**src/rtl/gray_sync_decoder.sv**
```systemverilog
// Gray-code count receiver: synchronises an upstream Gray count, converts it to
// binary and checks that every change is a single +1 step.
module gray_sync_decoder #(
    parameter int WIDTH       = 8,
    parameter int SYNC_STAGES = 2,
    parameter int ERR_CNT_W   = 8
) (
    input  logic                 clk,
    input  logic                 reset,
    input  logic [WIDTH-1:0]     gray_in,
    input  logic                 clear_err,
    output logic [WIDTH-1:0]     gray_sync,
    output logic [WIDTH-1:0]     bin_out,
    output logic                 step_valid,
    output logic                 wrap_pulse,
    output logic                 step_err,
    output logic [ERR_CNT_W-1:0] err_count
);

    localparam logic [1:0] ST_ACQUIRE = 2'd0;
    localparam logic [1:0] ST_TRACK   = 2'd1;
    localparam logic [1:0] ST_FAULT   = 2'd2;

    localparam int ACQ_W = $clog2(SYNC_STAGES + 1);
    localparam logic [ACQ_W-1:0] ACQ_LAST = ACQ_W'(SYNC_STAGES);

    logic [WIDTH-1:0]     sync_q [SYNC_STAGES];
    logic [WIDTH-1:0]     bin_d;
    logic [WIDTH-1:0]     bin_q;
    logic [WIDTH-1:0]     bin_prev_d;
    logic [WIDTH-1:0]     bin_prev_q;
    logic [WIDTH-1:0]     delta;
    logic [1:0]           state_d;
    logic [1:0]           state_q;
    logic [ACQ_W-1:0]     acq_d;
    logic [ACQ_W-1:0]     acq_q;
    logic [ERR_CNT_W-1:0] err_cnt_d;
    logic [ERR_CNT_W-1:0] err_cnt_q;
    logic                 tracking;
    logic                 legal_step;
    logic                 illegal;
    logic                 load_ref;

    always_ff @(posedge clk or posedge reset) begin
        if (reset) begin
            for (int i = 0; i < SYNC_STAGES; i++) begin
                sync_q[i] <= '0;
            end
        end else begin
            sync_q[0] <= gray_in;
            for (int i = 1; i < SYNC_STAGES; i++) begin
                sync_q[i] <= sync_q[i-1];
            end
        end
    end

    assign gray_sync = sync_q[SYNC_STAGES-1];

    // Binary bit i is the XOR of all Gray bits from i upwards.
    always_comb begin
        bin_d = '0;
        for (int i = 0; i < WIDTH; i++) begin
            bin_d[i] = ^(gray_sync >> i);
        end
    end

    assign delta      = bin_q - bin_prev_q;
    assign tracking   = (state_q == ST_TRACK);
    assign legal_step = (delta == WIDTH'(1));
    assign illegal    = tracking && (delta != '0) && !legal_step;
    assign load_ref   = (state_q == ST_ACQUIRE) && (acq_q == ACQ_LAST);

    always_comb begin
        state_d = state_q;
        acq_d   = acq_q;
        case (state_q)
            ST_ACQUIRE: begin
                if (acq_q == ACQ_LAST) begin
                    state_d = ST_TRACK;
                end else begin
                    acq_d = acq_q + ACQ_W'(1);
                end
            end
            ST_TRACK: begin
                if (illegal) begin
                    state_d = ST_FAULT;
                end
            end
            ST_FAULT: begin
                if (clear_err) begin
                    state_d = ST_TRACK;
                end
            end
            default: begin
                state_d = ST_ACQUIRE;
            end
        endcase
    end

    // Leaving ACQUIRE makes the freshly registered value the reference.
    assign bin_prev_d = load_ref ? bin_d : bin_q;

    always_comb begin
        err_cnt_d = err_cnt_q;
        if (illegal && !(&err_cnt_q)) begin
            err_cnt_d = err_cnt_q + ERR_CNT_W'(1);
        end
    end

    always_ff @(posedge clk or posedge reset) begin
        if (reset) begin
            bin_q      <= '0;
            bin_prev_q <= '0;
            state_q    <= ST_ACQUIRE;
            acq_q      <= '0;
            err_cnt_q  <= '0;
        end else begin
            bin_q      <= bin_d;
            bin_prev_q <= bin_prev_d;
            state_q    <= state_d;
            acq_q      <= acq_d;
            err_cnt_q  <= err_cnt_d;
        end
    end

    assign bin_out    = bin_q;
    assign step_valid = tracking && legal_step;
    assign wrap_pulse = tracking && legal_step && (&bin_prev_q);
    assign step_err   = (state_q == ST_FAULT);
    assign err_count  = err_cnt_q;

endmodule

```
**config.mk**
```make
export PLATFORM = asap7
export DESIGN_NAME = gray_sync_decoder
export DESIGN_NICKNAME = d
export VERILOG_FILES = /design/src/rtl/gray_sync_decoder.sv
export SDC_FILE = /design/constraint.sdc
export NUM_CORES = 1
export LEC_CHECK = 0
export BUFFER_PORTS_ARGS = -buffer_cell BUFx2_ASAP7_75t_R
export CORE_MARGIN = 1
export CORE_UTILIZATION = 42
export CORNER = WC
export DETAILED_ROUTE_END_ITERATION = 12
export GPL_TIMING_DRIVEN = 0
export SLEW_MARGIN = 20
export SYNTH_ARGS = -nofsm -noshare
export SYNTH_HDL_FRONTEND = slang
export SYNTH_SLANG_ARGS = --single-unit
```
**constraint.sdc**
```tcl
# times in ps, capacitances in fF
create_clock -name clk -period 685 [get_ports clk]
set_input_delay 68.5 -clock clk [delete_from_list [all_inputs] [get_ports clk]]
set_output_delay 68.5 -clock clk [all_outputs]
set_load 0.5 [all_outputs]
```
# After elaboration in Yosys (flattened, before gate mapping)
# Cells that the tools add are included.
classes:
  addsub: 3
  eq_ne: 7
  muxes: 5
  bitwise_logic: 1
  reduce_logical: 22
ops:
  columns: ["cell", "n"]
  rows:
  - ["$reduce_xor A8 Y1", 8]
  - ["$reduce_and A8 Y1", 2]
  - ["$add A8 B1 Y8 const B", 1]
  - ["$eq A8 B1 Y1 const B", 1]
  - ["$mux W8", 1]
  - ["$reduce_bool A8 Y1", 1]
  - ["$sub A8 B8 Y8", 1]
  - ["$logic_and A1 B1 Y1", 6]
  - ["$mux W2", 3]
  - ["$pmux W2 S3", 1]
  - ["$eq A2 B2 Y1 const B", 2]
  - ["$ne A2 B1 Y1 const B", 2]
  - ["$reduce_and A3 Y1", 1]
  - ["$add A2 B1 Y2 const B", 1]
  - ["$eq A2 B1 Y1 const B", 1]
  - ["$logic_not A1 Y1", 2]
  - ["$logic_not A2 Y1", 1]
  - ["$ne A2 B2 Y1 const B", 1]
  - ["$reduce_and A2 Y1", 1]
  - ["$not A1 Y1", 1]
word_totals:
  reg_bits: 44
  wordCells: 45

# Logic depth before layout (Yosys ltp)
# Gate-level depths: netlist (run 1).
logic_depth:
  depth_word: 6
  depth_mapped: 10

# Least setup slack after synthesis (run 1)
# OpenSTA, ideal clock, no wires.
synth_path:
  kind: "register to output"
  from: "register bin_prev_q[0]"
  to: "output port wrap_pulse"
  t_arrival_ps: 533.9
  t_required_ps: 616.5
  path_slack_ps: 82.6
  stages_incl_launch_ff: 11
  cell_sequence: "DFFASRHQNx1 INVx1 NAND2x1 FAx1 XNOR2x2 XNOR2x2 AND3x1 AND5x1 AND3x1 AND3x1 AND5x1"
synth_via:
  elab_chain_len: 4
  word_cells_on_any_way: 5
  classes_between: "1 x add/sub; 1 x eq/ne; 3 x reduce/logical"
synth_lines:
  columns: ["element", "line_no", "text"]
  rows:
  - ["start: declaration", "31", "logic [WIDTH-1:0] bin_prev_q;"]
  - ["start signal: assignment", "119", "bin_prev_q <= bin_prev_d;"]
  - ["$sub A8 B8 Y8", "67", "assign delta = bin_q - bin_prev_q;"]
  - ["$eq A8 B1 Y1", "69", "assign legal_step = (delta == WIDTH'(1));"]
  - ["$logic_and A1 B1 Y1", null, null]
  - ["via step_valid", "14", "output logic step_valid,"]
  - ["$logic_and A1 B1 Y1", "128", "assign wrap_pulse = tracking && legal_step && (&bin_prev_q);"]
  - ["end: declaration", "15", "output logic wrap_pulse,"]
# The timed path passes the listed nets, and every way through them passes these cells.

# Worst setup path after layout (run 1)
layout_path:
  from: "register bin_prev_q[0]"
  to: "output port wrap_pulse"
layout_via:
  elab_chain_len: 4
  word_cells_on_any_way: 5
  classes_between: "1 x add/sub; 1 x eq/ne; 3 x reduce/logical"
layout_lines:
  columns: ["element", "line_no"]
  rows:
  - ["$sub A8 B8 Y8", "67"]
  - ["$eq A8 B1 Y1", "69"]
  - ["$logic_and A1 B1 Y1", "128"]
  - ["$logic_and A1 B1 Y1 *", "128"]
# Every way passes the cells marked *; elsewhere a longest branch is shown, timed or not.

==> results of run 1 <==
-- per-stage QoR --
step / utilization / hold slack, ps
detailed placement: 0.519 / 67.7
finish: 0.550 / 5.62
global placement: 0.515 / 67.3
global route: 0.550 / 0.344
CTS: 0.543 / 2.48
floorplan: - / 49.6
-- cell type report --
| class | instances | area [um^2] |
|---|---|---|
| plain buffers | 10 | 0.729 |
| well taps | 64 | 1.87 |
| inverters | 46 | 2.06 |
| clock buffers | 8 | 0.685 |
| repair buffers | 58 | 4.43 |
| tie cells | 44 | 1.92 |
| flip-flops and latches | 44 | 16.7 |
| multi-input cells | 112 | 13.2 |
| fillers | 412 | 34.0 |
-- cells by family after synthesis --
group / Yosys count / share of synthesized area
buffers and inverters: 56 / 0.0849
AO/OA/AOI/OAI: 30 / 0.115
XOR/XNOR: 23 / 0.115
other: 1 / 0.00135
adder cells (fa/ha/maj): 2 / 0.0103
AND/OR/NAND/NOR: 57 / 0.159
flip-flops: 44 / 0.514
-- timing repair --
item                       CTS  global route
setup buffers                4             1
setup endpoints to repair    2             2
hold endpoints to repair    14             6
hold buffers                 9             6
gates cloned                 0             0
pin swaps                    6             4
gates resized for setup      2             0
-- placed cells by master, fill, tap and decap left out, types with 2 or more instances in the layout --
| master | count |
|---|---|
| OA211x2 | 4 |
| BUFx2 | 73 |
| OA31x2 | 2 |
| XNOR2x1 | 4 |
| AND2x2 | 10 |
| OR3x1 | 12 |
| AOI21x1 | 2 |
| DFFASRHQNx1 | 44 |
| OR4x1 | 4 |
| OA21x2 | 13 |
| NAND2x1 | 16 |
| TIEHIx1 | 44 |
| OAI21x1 | 3 |
| NOR2x1 | 4 |
| INVx1 | 44 |
| XNOR2x2 | 17 |
| XOR2x2 | 2 |
| AND4x1 | 3 |
| AND3x1 | 4 |
-- final timing paths --
| path | start | end | slack [ps] | depth (start not counted) |
|---|---|---|---|---|
| hold reg to reg | sync_q[14] | gray_sync[6] | 63 | 1 |
| setup reg to reg | bin_out[0] | err_count[2] | 44 | 10 |
| hold / removal | gray_in[6] | sync_q[14] | 6 | 2 |
| setup / recovery | bin_prev_q[0] | wrap_pulse | -34 | 11 |
| max in group asynchronous | reset | bin_out[1] | 561 | 4 |
| min in group asynchronous | reset | sync_q[8] | 28 | 3 |
-- flip-flops by register name, indices dropped and copies added (netlist names) --
register and flops:
acq_q 2, bin_out 8, bin_prev_q 8, err_count 8
gray_sync 8, state_q 2, sync_q 8
-- power by group --
part	switching (mW)	internal [mW]	leakage [nW]
clock network	0.0172	0.0119	9.90
registers	0.0162	0.0735	107
logic	0.0570	0.0776	246
total	0.0903	0.163	363
-- metal layers --
layer	part of all wire	routed length (um)	vias to the layer above	GRT usage
M1	-	-	824	-
M2	0.38	188	1101	0.108
M3	0.51	252	74	0.120
M4	0.078	39	21	0.0257
M5	0.038	19	0	0.0196
M6	0	0	0	0
M7	0	0	-	0
-- synth_stat cells, types with 10 or more instances --
cell / number
INVx1: 45
AND2x2: 10
BUFx2: 10
OR3x1: 12
XNOR2x2: 17
NAND2x1: 16
OA21x2: 13
DFFASRHQNx1: 44
-- worst max-delay path, delay by kind of cell (launching register included) --
family	cells	cell delay, ps
xor gates and xnor gates	2	111
and+or+nand+nor	6	252
adders and majority gates	1	49
DFF	1	105
buffers and inverters	2	55
==> results.py, run 1 <==
metrics = {
    "finish": {
        "syn2layout_area_growth_pct": 27.9,
        "fin_area_um2": 41.5,
        "diodes": 0,
        "fin_cells": 386,
        "drive_gt1_frac": 0.413,
        "layout.nets": 333,
    },
    "yosys": {
        "synth_warnings": 1,
        "synth_cells": 213,
        "ys_seq_area_frac": 0.514,
        "avgSynthCellArea_um2": 0.152,
        "ys.flop_type": "DFFASRHQNx1",
        "synth.area.top_cells": "DFFASRHQNx1 (51%), XNOR2x2 (8.4%), INVx1 (6.1%), NAND2x1 (4.3%), OA21x2 (4.1%)",
        "syn-cell-area_um2": 32.5,
        "synthArstFlopShare": 1.00,
        "post-synth-top-area-cell": "DFFASRHQNx1",
        "netlist.area_leader.share": 0.514,
        "ys_types": 31,
        "ys_ff_latch": 44,
    },
    "clock_network": {
        "clockBufferDepth": 2,
        "clkTransAtPathRegs_ps": 56,
        "numCtsBuffers": 5,
        "insertion_delay_ps": 79,
        "tritoncts": "done",
        "clockRootBuffer": "BUFx2",
        "ctsHtreeMaxLevel": 2,
        "clock_sinks": 44,
    },
    "detailed_routing": {
        "wl_per_cell_um": 1.29,
        "initialDrtViolationCount": 26,
        "wirelength_um": 499,
        "drc": 0,
        "ant_nets": 0,
        "drt_first_pass_iters": 2,
        "num_vias": 2020,
        "routed_via_density": 5.23,
    },
    "floorplan": {
        "rows": 32,
        "die-area_um2": 116,
        "fp.dieH_um": 10.8,
        "coreArea_um2": 75.6,
        "start_util": 0.430,
        "io_pins": 38,
        "die_width_um": 10.8,
    },
    "pwr": {
        "power_density_nw_per_um2": 6110,
        "power.leakage_nw": 363,
        "ir_worst_vdd_mv": 1.80,
        "p_total_mw": 0.254,
    },
    "hold_path": {
        "hold_path_class": "input port to register",
    },
    "place": {
        "post-place-ws_ps": 29.7,
        "dp_hpwl_um": 394,
        "place_area_um2": 39.2,
        "routabilityCongestion": 0.509,
        "port_buffers": 37,
        "place_inst": 358,
    },
    "timing": {
        "min_period_ps": 719,
        "slew_headroom": 0.681,
        "min_period_over_period": 1.05,
        "tightest_slew_ps": 102,
        "finalSetupViolCount": 2,
        "rsz0062_at_grt": "yes",
        "drv_slew": 0,
        "hold_viol_final": 0,
        "final.setup.tns_ps": -35.9,
        "setup_ws_ps": -34.2,
        "clock_skew_ps": 8.06,
        "max_freq_ghz": 1.39,
    },
    "worst_setup_path": {
        "path_max_fanout": 2,
        "worstPathCellList": "INVx1, NAND2x1, FAx1, XNOR2x2, XNOR2x2, AND3x1, AND5x2, AND3x1, AND3x1, AND5x1, BUFx3",
        "slowest_delay_ps": 105,
        "worst_setup_path_start_kind": "register",
        "required_ps": 617,
        "worstPathArrival_ps": 651,
        "crit_slowest_cell": "DFFASRHQNx1",
        "worstSetupEndpointType": "output pin",
        "worstSetupPathType": "register to output pin",
        "critPathMostFrequentCell": "AND3x1",
    },
    "global_route": {
        "grt_use_total": 0.0560,
        "grt_pass1_wl_um": 826,
        "grt_pass1_vias": 2030,
        "grt_max_degree": 25,
        "grt_overflow": 0,
    },
    "run_status": {
        "violations": "setup timing",
        "outcome": "finished, violations left",
    },
    "run": {
        "cap_violations": 0,
    },
}
Note: power is estimated with default switching activity, not from simulation.
==> run 2, diff against run 1 <==
Settings changed: CTS_BUF_LIST set to BUFx2_ASAP7_75t_R, GPL_TIMING_DRIVEN 0 to unset, PLACE_DENSITY set to 0.74.
==> run 2 against run 1 <==
The flow still finishes with violations (setup timing); combinational power barely moved; critical path depth did not move; first-iteration DRC count rose by 15%; die area did not move; cell area fell by 2.2%; via count rose by 2.0%; sequential share of layout area rose by 0.91 points; fmax fell by 1.4%; wire length rose by 5.2%; worst setup slack got worse by 10 ps; global-route usage rose by 0.27 points; sequential cell count did not move.
==> results.py, run 2 (same netlist as run 1, synthesis figures left out) <==
metrics = {
    "run_status": {
        "outcome": "finished, violations left",
        "violations": "setup timing",
    },
    "finish": {
        "fill_cells": 413,
        "final_cell_mix": "BUFx2 (66), INVx1 (44), DFFASRHQNx1 (44), TIEHIx1 (44), XNOR2x2 (17)",
        "layout_commonest_cell": "BUFx2",
        "syn2layout_area_growth_pct": 25.1,
        "drive_gt1_frac": 0.399,
        "layout.nets": 327,
        "diodes": 0,
        "fin_area_um2": 40.6,
    },
    "global_route": {
        "m3_usage": 0.132,
        "grt_pass1_wl_um": 847,
        "gr-usage-m2": 0.106,
        "grt_max_degree": 27,
        "gr-usage-m4": 0.0292,
        "grt_overflow": 0,
        "grt_pass1_vias": 1976,
        "grt_use_total": 0.0587,
        "grt.busiest_layer": "M3",
    },
    "place": {
        "place_area_um2": 38.3,
        "port_buffers": 37,
        "dp_hpwl_um": 402,
        "post-place-ws_ps": 36.7,
        "routabilityCongestion": 0.534,
    },
    "pwr": {
        "power_density_nw_per_um2": 6150,
        "sw_frac_of_total": 0.370,
        "p_seq_frac": 0.361,
        "power.leakage_nw": 348,
        "p_int_mw": 0.157,
        "ir_worst_vdd_mv": 1.77,
        "clockPowerShare": 0.105,
        "switchingPower_mw": 0.0923,
        "pwr-share-comb": 0.534,
    },
    "timing": {
        "min_period_over_period": 1.06,
        "tightest_slew_ps": 171,
        "final.setup.tns_ps": -56.7,
        "drv_slew": 0,
        "max_freq_ghz": 1.37,
        "rsz0062_at_grt": "yes",
        "hold_viol_final": 0,
        "clock_skew_ps": 10.3,
        "setup_ws_ps": -44.3,
        "finalSetupViolCount": 2,
        "min_period_ps": 729,
        "slew_headroom": 0.464,
    },
    "clock_network": {
        "clockBufferDepth": 2,
        "numCtsBuffers": 5,
        "clockRootBuffer": "BUFx2",
        "insertion_delay_ps": 83,
        "tritoncts": "done",
        "clkTransAtPathRegs_ps": 65,
        "clock_sinks": 44,
        "ctsHtreeMaxLevel": 2,
    },
    "worst_setup_path": {
        "worstPathCellList": "INVx1, NAND2x1, FAx1, XNOR2x2, XNOR2x2, AND3x1, AND5x1, AND3x1, AND3x1, AND5x1, BUFx3",
        "required_ps": 617,
        "path_delay_family": "simple AND/OR/NAND/NOR gates",
        "crit_slowest_cell": "DFFASRHQNx1",
        "slowest_delay_ps": 106,
        "path_buf_inv": 2,
        "worstSetupEndpointType": "output pin",
        "path_max_fanout": 2,
        "worst_setup_path_start_kind": "register",
        "worstSetupPathType": "register to output pin",
        "critPathMostFrequentCell": "AND3x1",
        "worstPathArrival_ps": 661,
    },
    "detailed_routing": {
        "drt_first_pass_iters": 2,
        "initialDrtViolationCount": 30,
        "wl_m3_um": 284,
        "wirelength_um": 525,
        "num_vias": 2061,
        "wl_m4_um": 48,
        "m2_length_um": 177,
        "wl_per_cell_um": 1.38,
        "drc": 0,
        "ant_nets": 0,
        "routed_via_density": 5.42,
    },
    "run": {
        "cap_violations": 0,
    },
    "floorplan": {
        "start_util": 0.430,
        "die-area_um2": 116,
        "fp.dieH_um": 10.8,
        "rows": 32,
        "io_pins": 38,
        "die_width_um": 10.8,
        "coreArea_um2": 75.6,
    },
    "hold_path": {
        "hold_path_class": "input port to register",
    },
}
[run 2: cell types whose count changed in the layout (fill, tap and decap cells not counted)]
cell,previous run,this run
BUFx8,1,0
BUFx12f,1,0
AND5x2,1,0
INVx4,0,1
BUFx2,73,66
AND5x1,1,2
INVx2,1,3
[run 2: power by group through the flow]
stage | sequential [mW] | clock [mW] | combinational [mW]
floorplan | 0.0898 | 0 | 0.113
global placement | 0.0915 | 0 | 0.128
detailed placement | 0.0921 | 0 | 0.129
CTS | 0.0901 | 0.0269 | 0.132
global route | 0.0916 | 0.0285 | 0.140
finish | 0.0901 | 0.0263 | 0.133
[run 2: metrics by stage]
stage | instances | power [mW] | hold WS [ps] | util
2_1_floorplan | 256 | 0.203 | 49.6 | -
3_3_place_gp | 348 | 0.219 | 67.2 | 0.506
3_5_place_dp | 348 | 0.221 | 67.6 | 0.506
4_1_cts | 372 | 0.249 | 0.720 | 0.530
5_1_grt | 380 | 0.260 | 17.5 | 0.537
6_report | 380 | 0.250 | 25.6 | 0.537
[run 2: layout make-up]
class                   instances  area [um^2]  share of cell area
inverters                      46         2.04              0.0503
clock buffers                   5        0.365             0.00897
flip-flops and latches         44         16.7               0.411
clock inverters                 3        0.219             0.00538
multi-input cells             112         13.0               0.320
repair buffers                 62         4.53               0.112
well taps                      64         1.87              0.0459
tie cells                      44         1.92              0.0474
[run 2: worst register-to-register path: cells and delay by family, from the launching register on]
family / cells / stage delay, ps
AOI/OAI and AO/OA: 2 / 91
xor gates and xnor gates: 1 / 45
adders and majority gates: 2 / 100
buffers and inverters: 1 / 32
DFF: 1 / 127
and+or+nand+nor: 4 / 209
[run 2: per-layer routing]
metal | up-vias | part of all wire
M1 | 812 | -
M2 | 1144 | 0.34
M3 | 84 | 0.54
M4 | 21 | 0.091
M5 | 0 | 0.027
M6 | 0 | 0
M7 | - | 0
[run 2: repair_timing]
item / CTS / global route
setup endpoints to repair: 2 / 2
hold buffers: 12 / 6
resized for setup: 1 / 0
hold endpoints to repair: 22 / 6
setup buffers: 4 / 2
pin swaps: 6 / 4
cloned: 0 / 0
[run 2: final timing paths]
check,start,endpoint,slack [ps],cells past startpoint
setup reg to reg,bin_out[0],err_count[2],57,10
max in group asynchronous,reset,state_q[0],489,4
hold reg to reg,sync_q[15],gray_sync[7],65,1
setup / recovery,bin_prev_q[0],wrap_pulse,-44,11
min in group asynchronous,reset,sync_q[9],26,3
hold / removal,gray_in[7],sync_q[15],26,3
==> run 3, diff against run 2 <==
Settings changed: BUFFER_PORTS_ARGS -buffer_cell BUFx2_ASAP7_75t_R to -buffer_cell BUFx3_ASAP7_75t_R.
==> run 3 against run 2 <==
The run still ends with setup timing unresolved; worst setup slack improved by 2.4 ps; wire length rose by 1.3%; core utilization rose by 0.41 points; sequential share of layout area fell by 0.31 points; first-iteration DRC count rose by 6.7%; clock power barely moved; critical path type unchanged; largest cell class unchanged; largest power group unchanged.
==> results.py, run 3 (same netlist as run 1, synthesis figures left out) <==
metrics = {
    "worst_setup_path": {
        "worstSetupEndpointType": "output pin",
        "path_max_fanout": 2,
        "worstSetupPathType": "register to output pin",
        "worst_setup_path_start_kind": "register",
        "required_ps": 617,
        "worstPathArrival_ps": 658,
        "rr_startpoint": "bin_out[0]",
        "startpoint": "bin_prev_q[0]",
    },
    "run_status": {
        "violations": "setup timing",
        "outcome": "finished, violations left",
    },
    "pwr": {
        "p_total_mw": 0.252,
        "p_int_mw": 0.159,
        "switchingPower_mw": 0.0930,
        "ir_worst_vdd_mv": 1.64,
        "pwr-share-comb": 0.539,
        "clockPowerShare": 0.104,
        "power_density_nw_per_um2": 6170,
        "sw_frac_of_total": 0.369,
        "power.leakage_nw": 363,
        "p_seq_frac": 0.357,
    },
    "timing": {
        "drv_slew": 0,
        "rsz0062_at_grt": "yes",
        "finalSetupViolCount": 2,
        "hold_viol_final": 0,
        "slew_headroom": 0.444,
        "tightest_slew_ps": 178,
        "setup_ws_ps": -41.9,
        "min_period_ps": 727,
        "clock_skew_ps": 9.33,
        "min_period_over_period": 1.06,
        "max_freq_ghz": 1.38,
    },
    "floorplan": {
        "io_pins": 38,
        "coreArea_um2": 75.6,
        "fp.dieH_um": 10.8,
        "die_width_um": 10.8,
        "die-area_um2": 116,
        "start_util": 0.430,
        "rows": 32,
    },
    "hold_path": {
        "hold_path_class": "input port to asynchronous set/reset pin",
    },
    "place": {
        "post-place-ws_ps": 34.3,
        "port_buffers": 37,
        "place_area_um2": 38.8,
        "dp_hpwl_um": 422,
        "routabilityCongestion": 0.536,
        "place_inst": 348,
    },
    "finish": {
        "layout.nets": 324,
        "register_area_um2": 16.7,
        "syn2layout_area_growth_pct": 26.0,
        "final_cell_mix": "INVx1 (44), DFFASRHQNx1 (44), TIEHIx1 (44)",
        "fin_area_um2": 40.9,
        "fin_cells": 377,
        "diodes": 0,
        "multi_input_area_um2": 13.0,
        "drive_gt1_frac": 0.393,
        "fill_cells": 396,
    },
    "run": {
        "cap_violations": 0,
    },
    "clock_network": {
        "cts-resized-gates": 0,
        "clockRootBuffer": "BUFx2",
        "ctsHtreeMaxLevel": 2,
        "tritoncts": "done",
        "clockBufferDepth": 2,
        "insertion_delay_ps": 82,
        "clock_sinks": 44,
        "numCtsBuffers": 5,
        "clkTransAtPathRegs_ps": 64,
    },
    "detailed_routing": {
        "routed_via_density": 5.45,
        "wirelength_um": 532,
        "num_vias": 2055,
        "drc": 0,
        "initialDrtViolationCount": 32,
        "drt_first_pass_iters": 3,
        "wl_per_cell_um": 1.41,
        "ant_nets": 0,
    },
    "global_route": {
        "grt_pass1_vias": 2134,
        "grt_pass1_wl_um": 909,
        "grt_use_total": 0.0614,
        "grt_max_degree": 28,
        "grt_overflow": 0,
    },
}
-- run 3: worst paths after layout --
check | to | slack, ps | cells past startpoint
max | wrap_pulse | -42 | 11
min | sync_q[15] | 21 | 3
max reg2reg | err_count[2] | 56 | 10
min reg2reg | gray_sync[1] | 66 | 1
max in group asynchronous | gray_sync[5] | 498 | 4
min in group clk | sync_q[15] | 25 | 3
-- run 3: power groups by stage --
| stage | combinational (mW) | clock [mW] | sequential, mW |
|---|---|---|---|
| after floorplan | 0.113 | 0 | 0.0898 |
| after global placement | 0.131 | 0 | 0.0915 |
| after detailed placement | 0.133 | 0 | 0.0922 |
| after CTS | 0.136 | 0.0266 | 0.0902 |
| after global routing | 0.143 | 0.0284 | 0.0919 |
| final | 0.136 | 0.0262 | 0.0902 |
-- run 3: critical path, stage by stage (launching register included) --
cell and delay, ps:
DFFASRHQNx1 105, INVx1 28, NAND2x1 21, FAx1 50
XNOR2x2 69, XNOR2x2 43, AND3x1 33, AND5x1 58
AND3x1 43, AND3x1 42, AND5x1 59, BUFx3 27
-- run 3: repair_timing --
action,4_1_cts,5_1_grt
hold buffers,17,1
pin swaps,6,3
endpoints found under the hold margin,25,1
setup buffers,3,0
setup endpoints to repair,2,2
-- run 3: cell type report --
class | instances | area share
tie cells | 44 | 0.0470
inverters | 46 | 0.0499
well taps | 64 | 0.0456
repair buffers | 59 | 0.118
multi-input cells | 112 | 0.317
flip-flops and latches | 44 | 0.408
clock inverters | 3 | 0.00534
clock buffers | 5 | 0.00891
-- run 3: stage by stage --
step                hold slack (ps)  setup TNS, ps  utilization
floorplan                      49.6              0            -
global placement               67.4              0        0.514
detailed placement             68.1              0        0.514
CTS                            4.41          -65.2        0.541
global route                   16.1           -106        0.541
finish                         20.8          -48.3        0.541
-- run 3: layer usage --
metal  part of all wire  global-route usage  wire (um)
M6                    0                   0          0
M4                 0.10              0.0328         55
M3                 0.53               0.134        282
M7                    0                   0          0
M2                 0.34               0.114        179
M5                0.028              0.0178         15
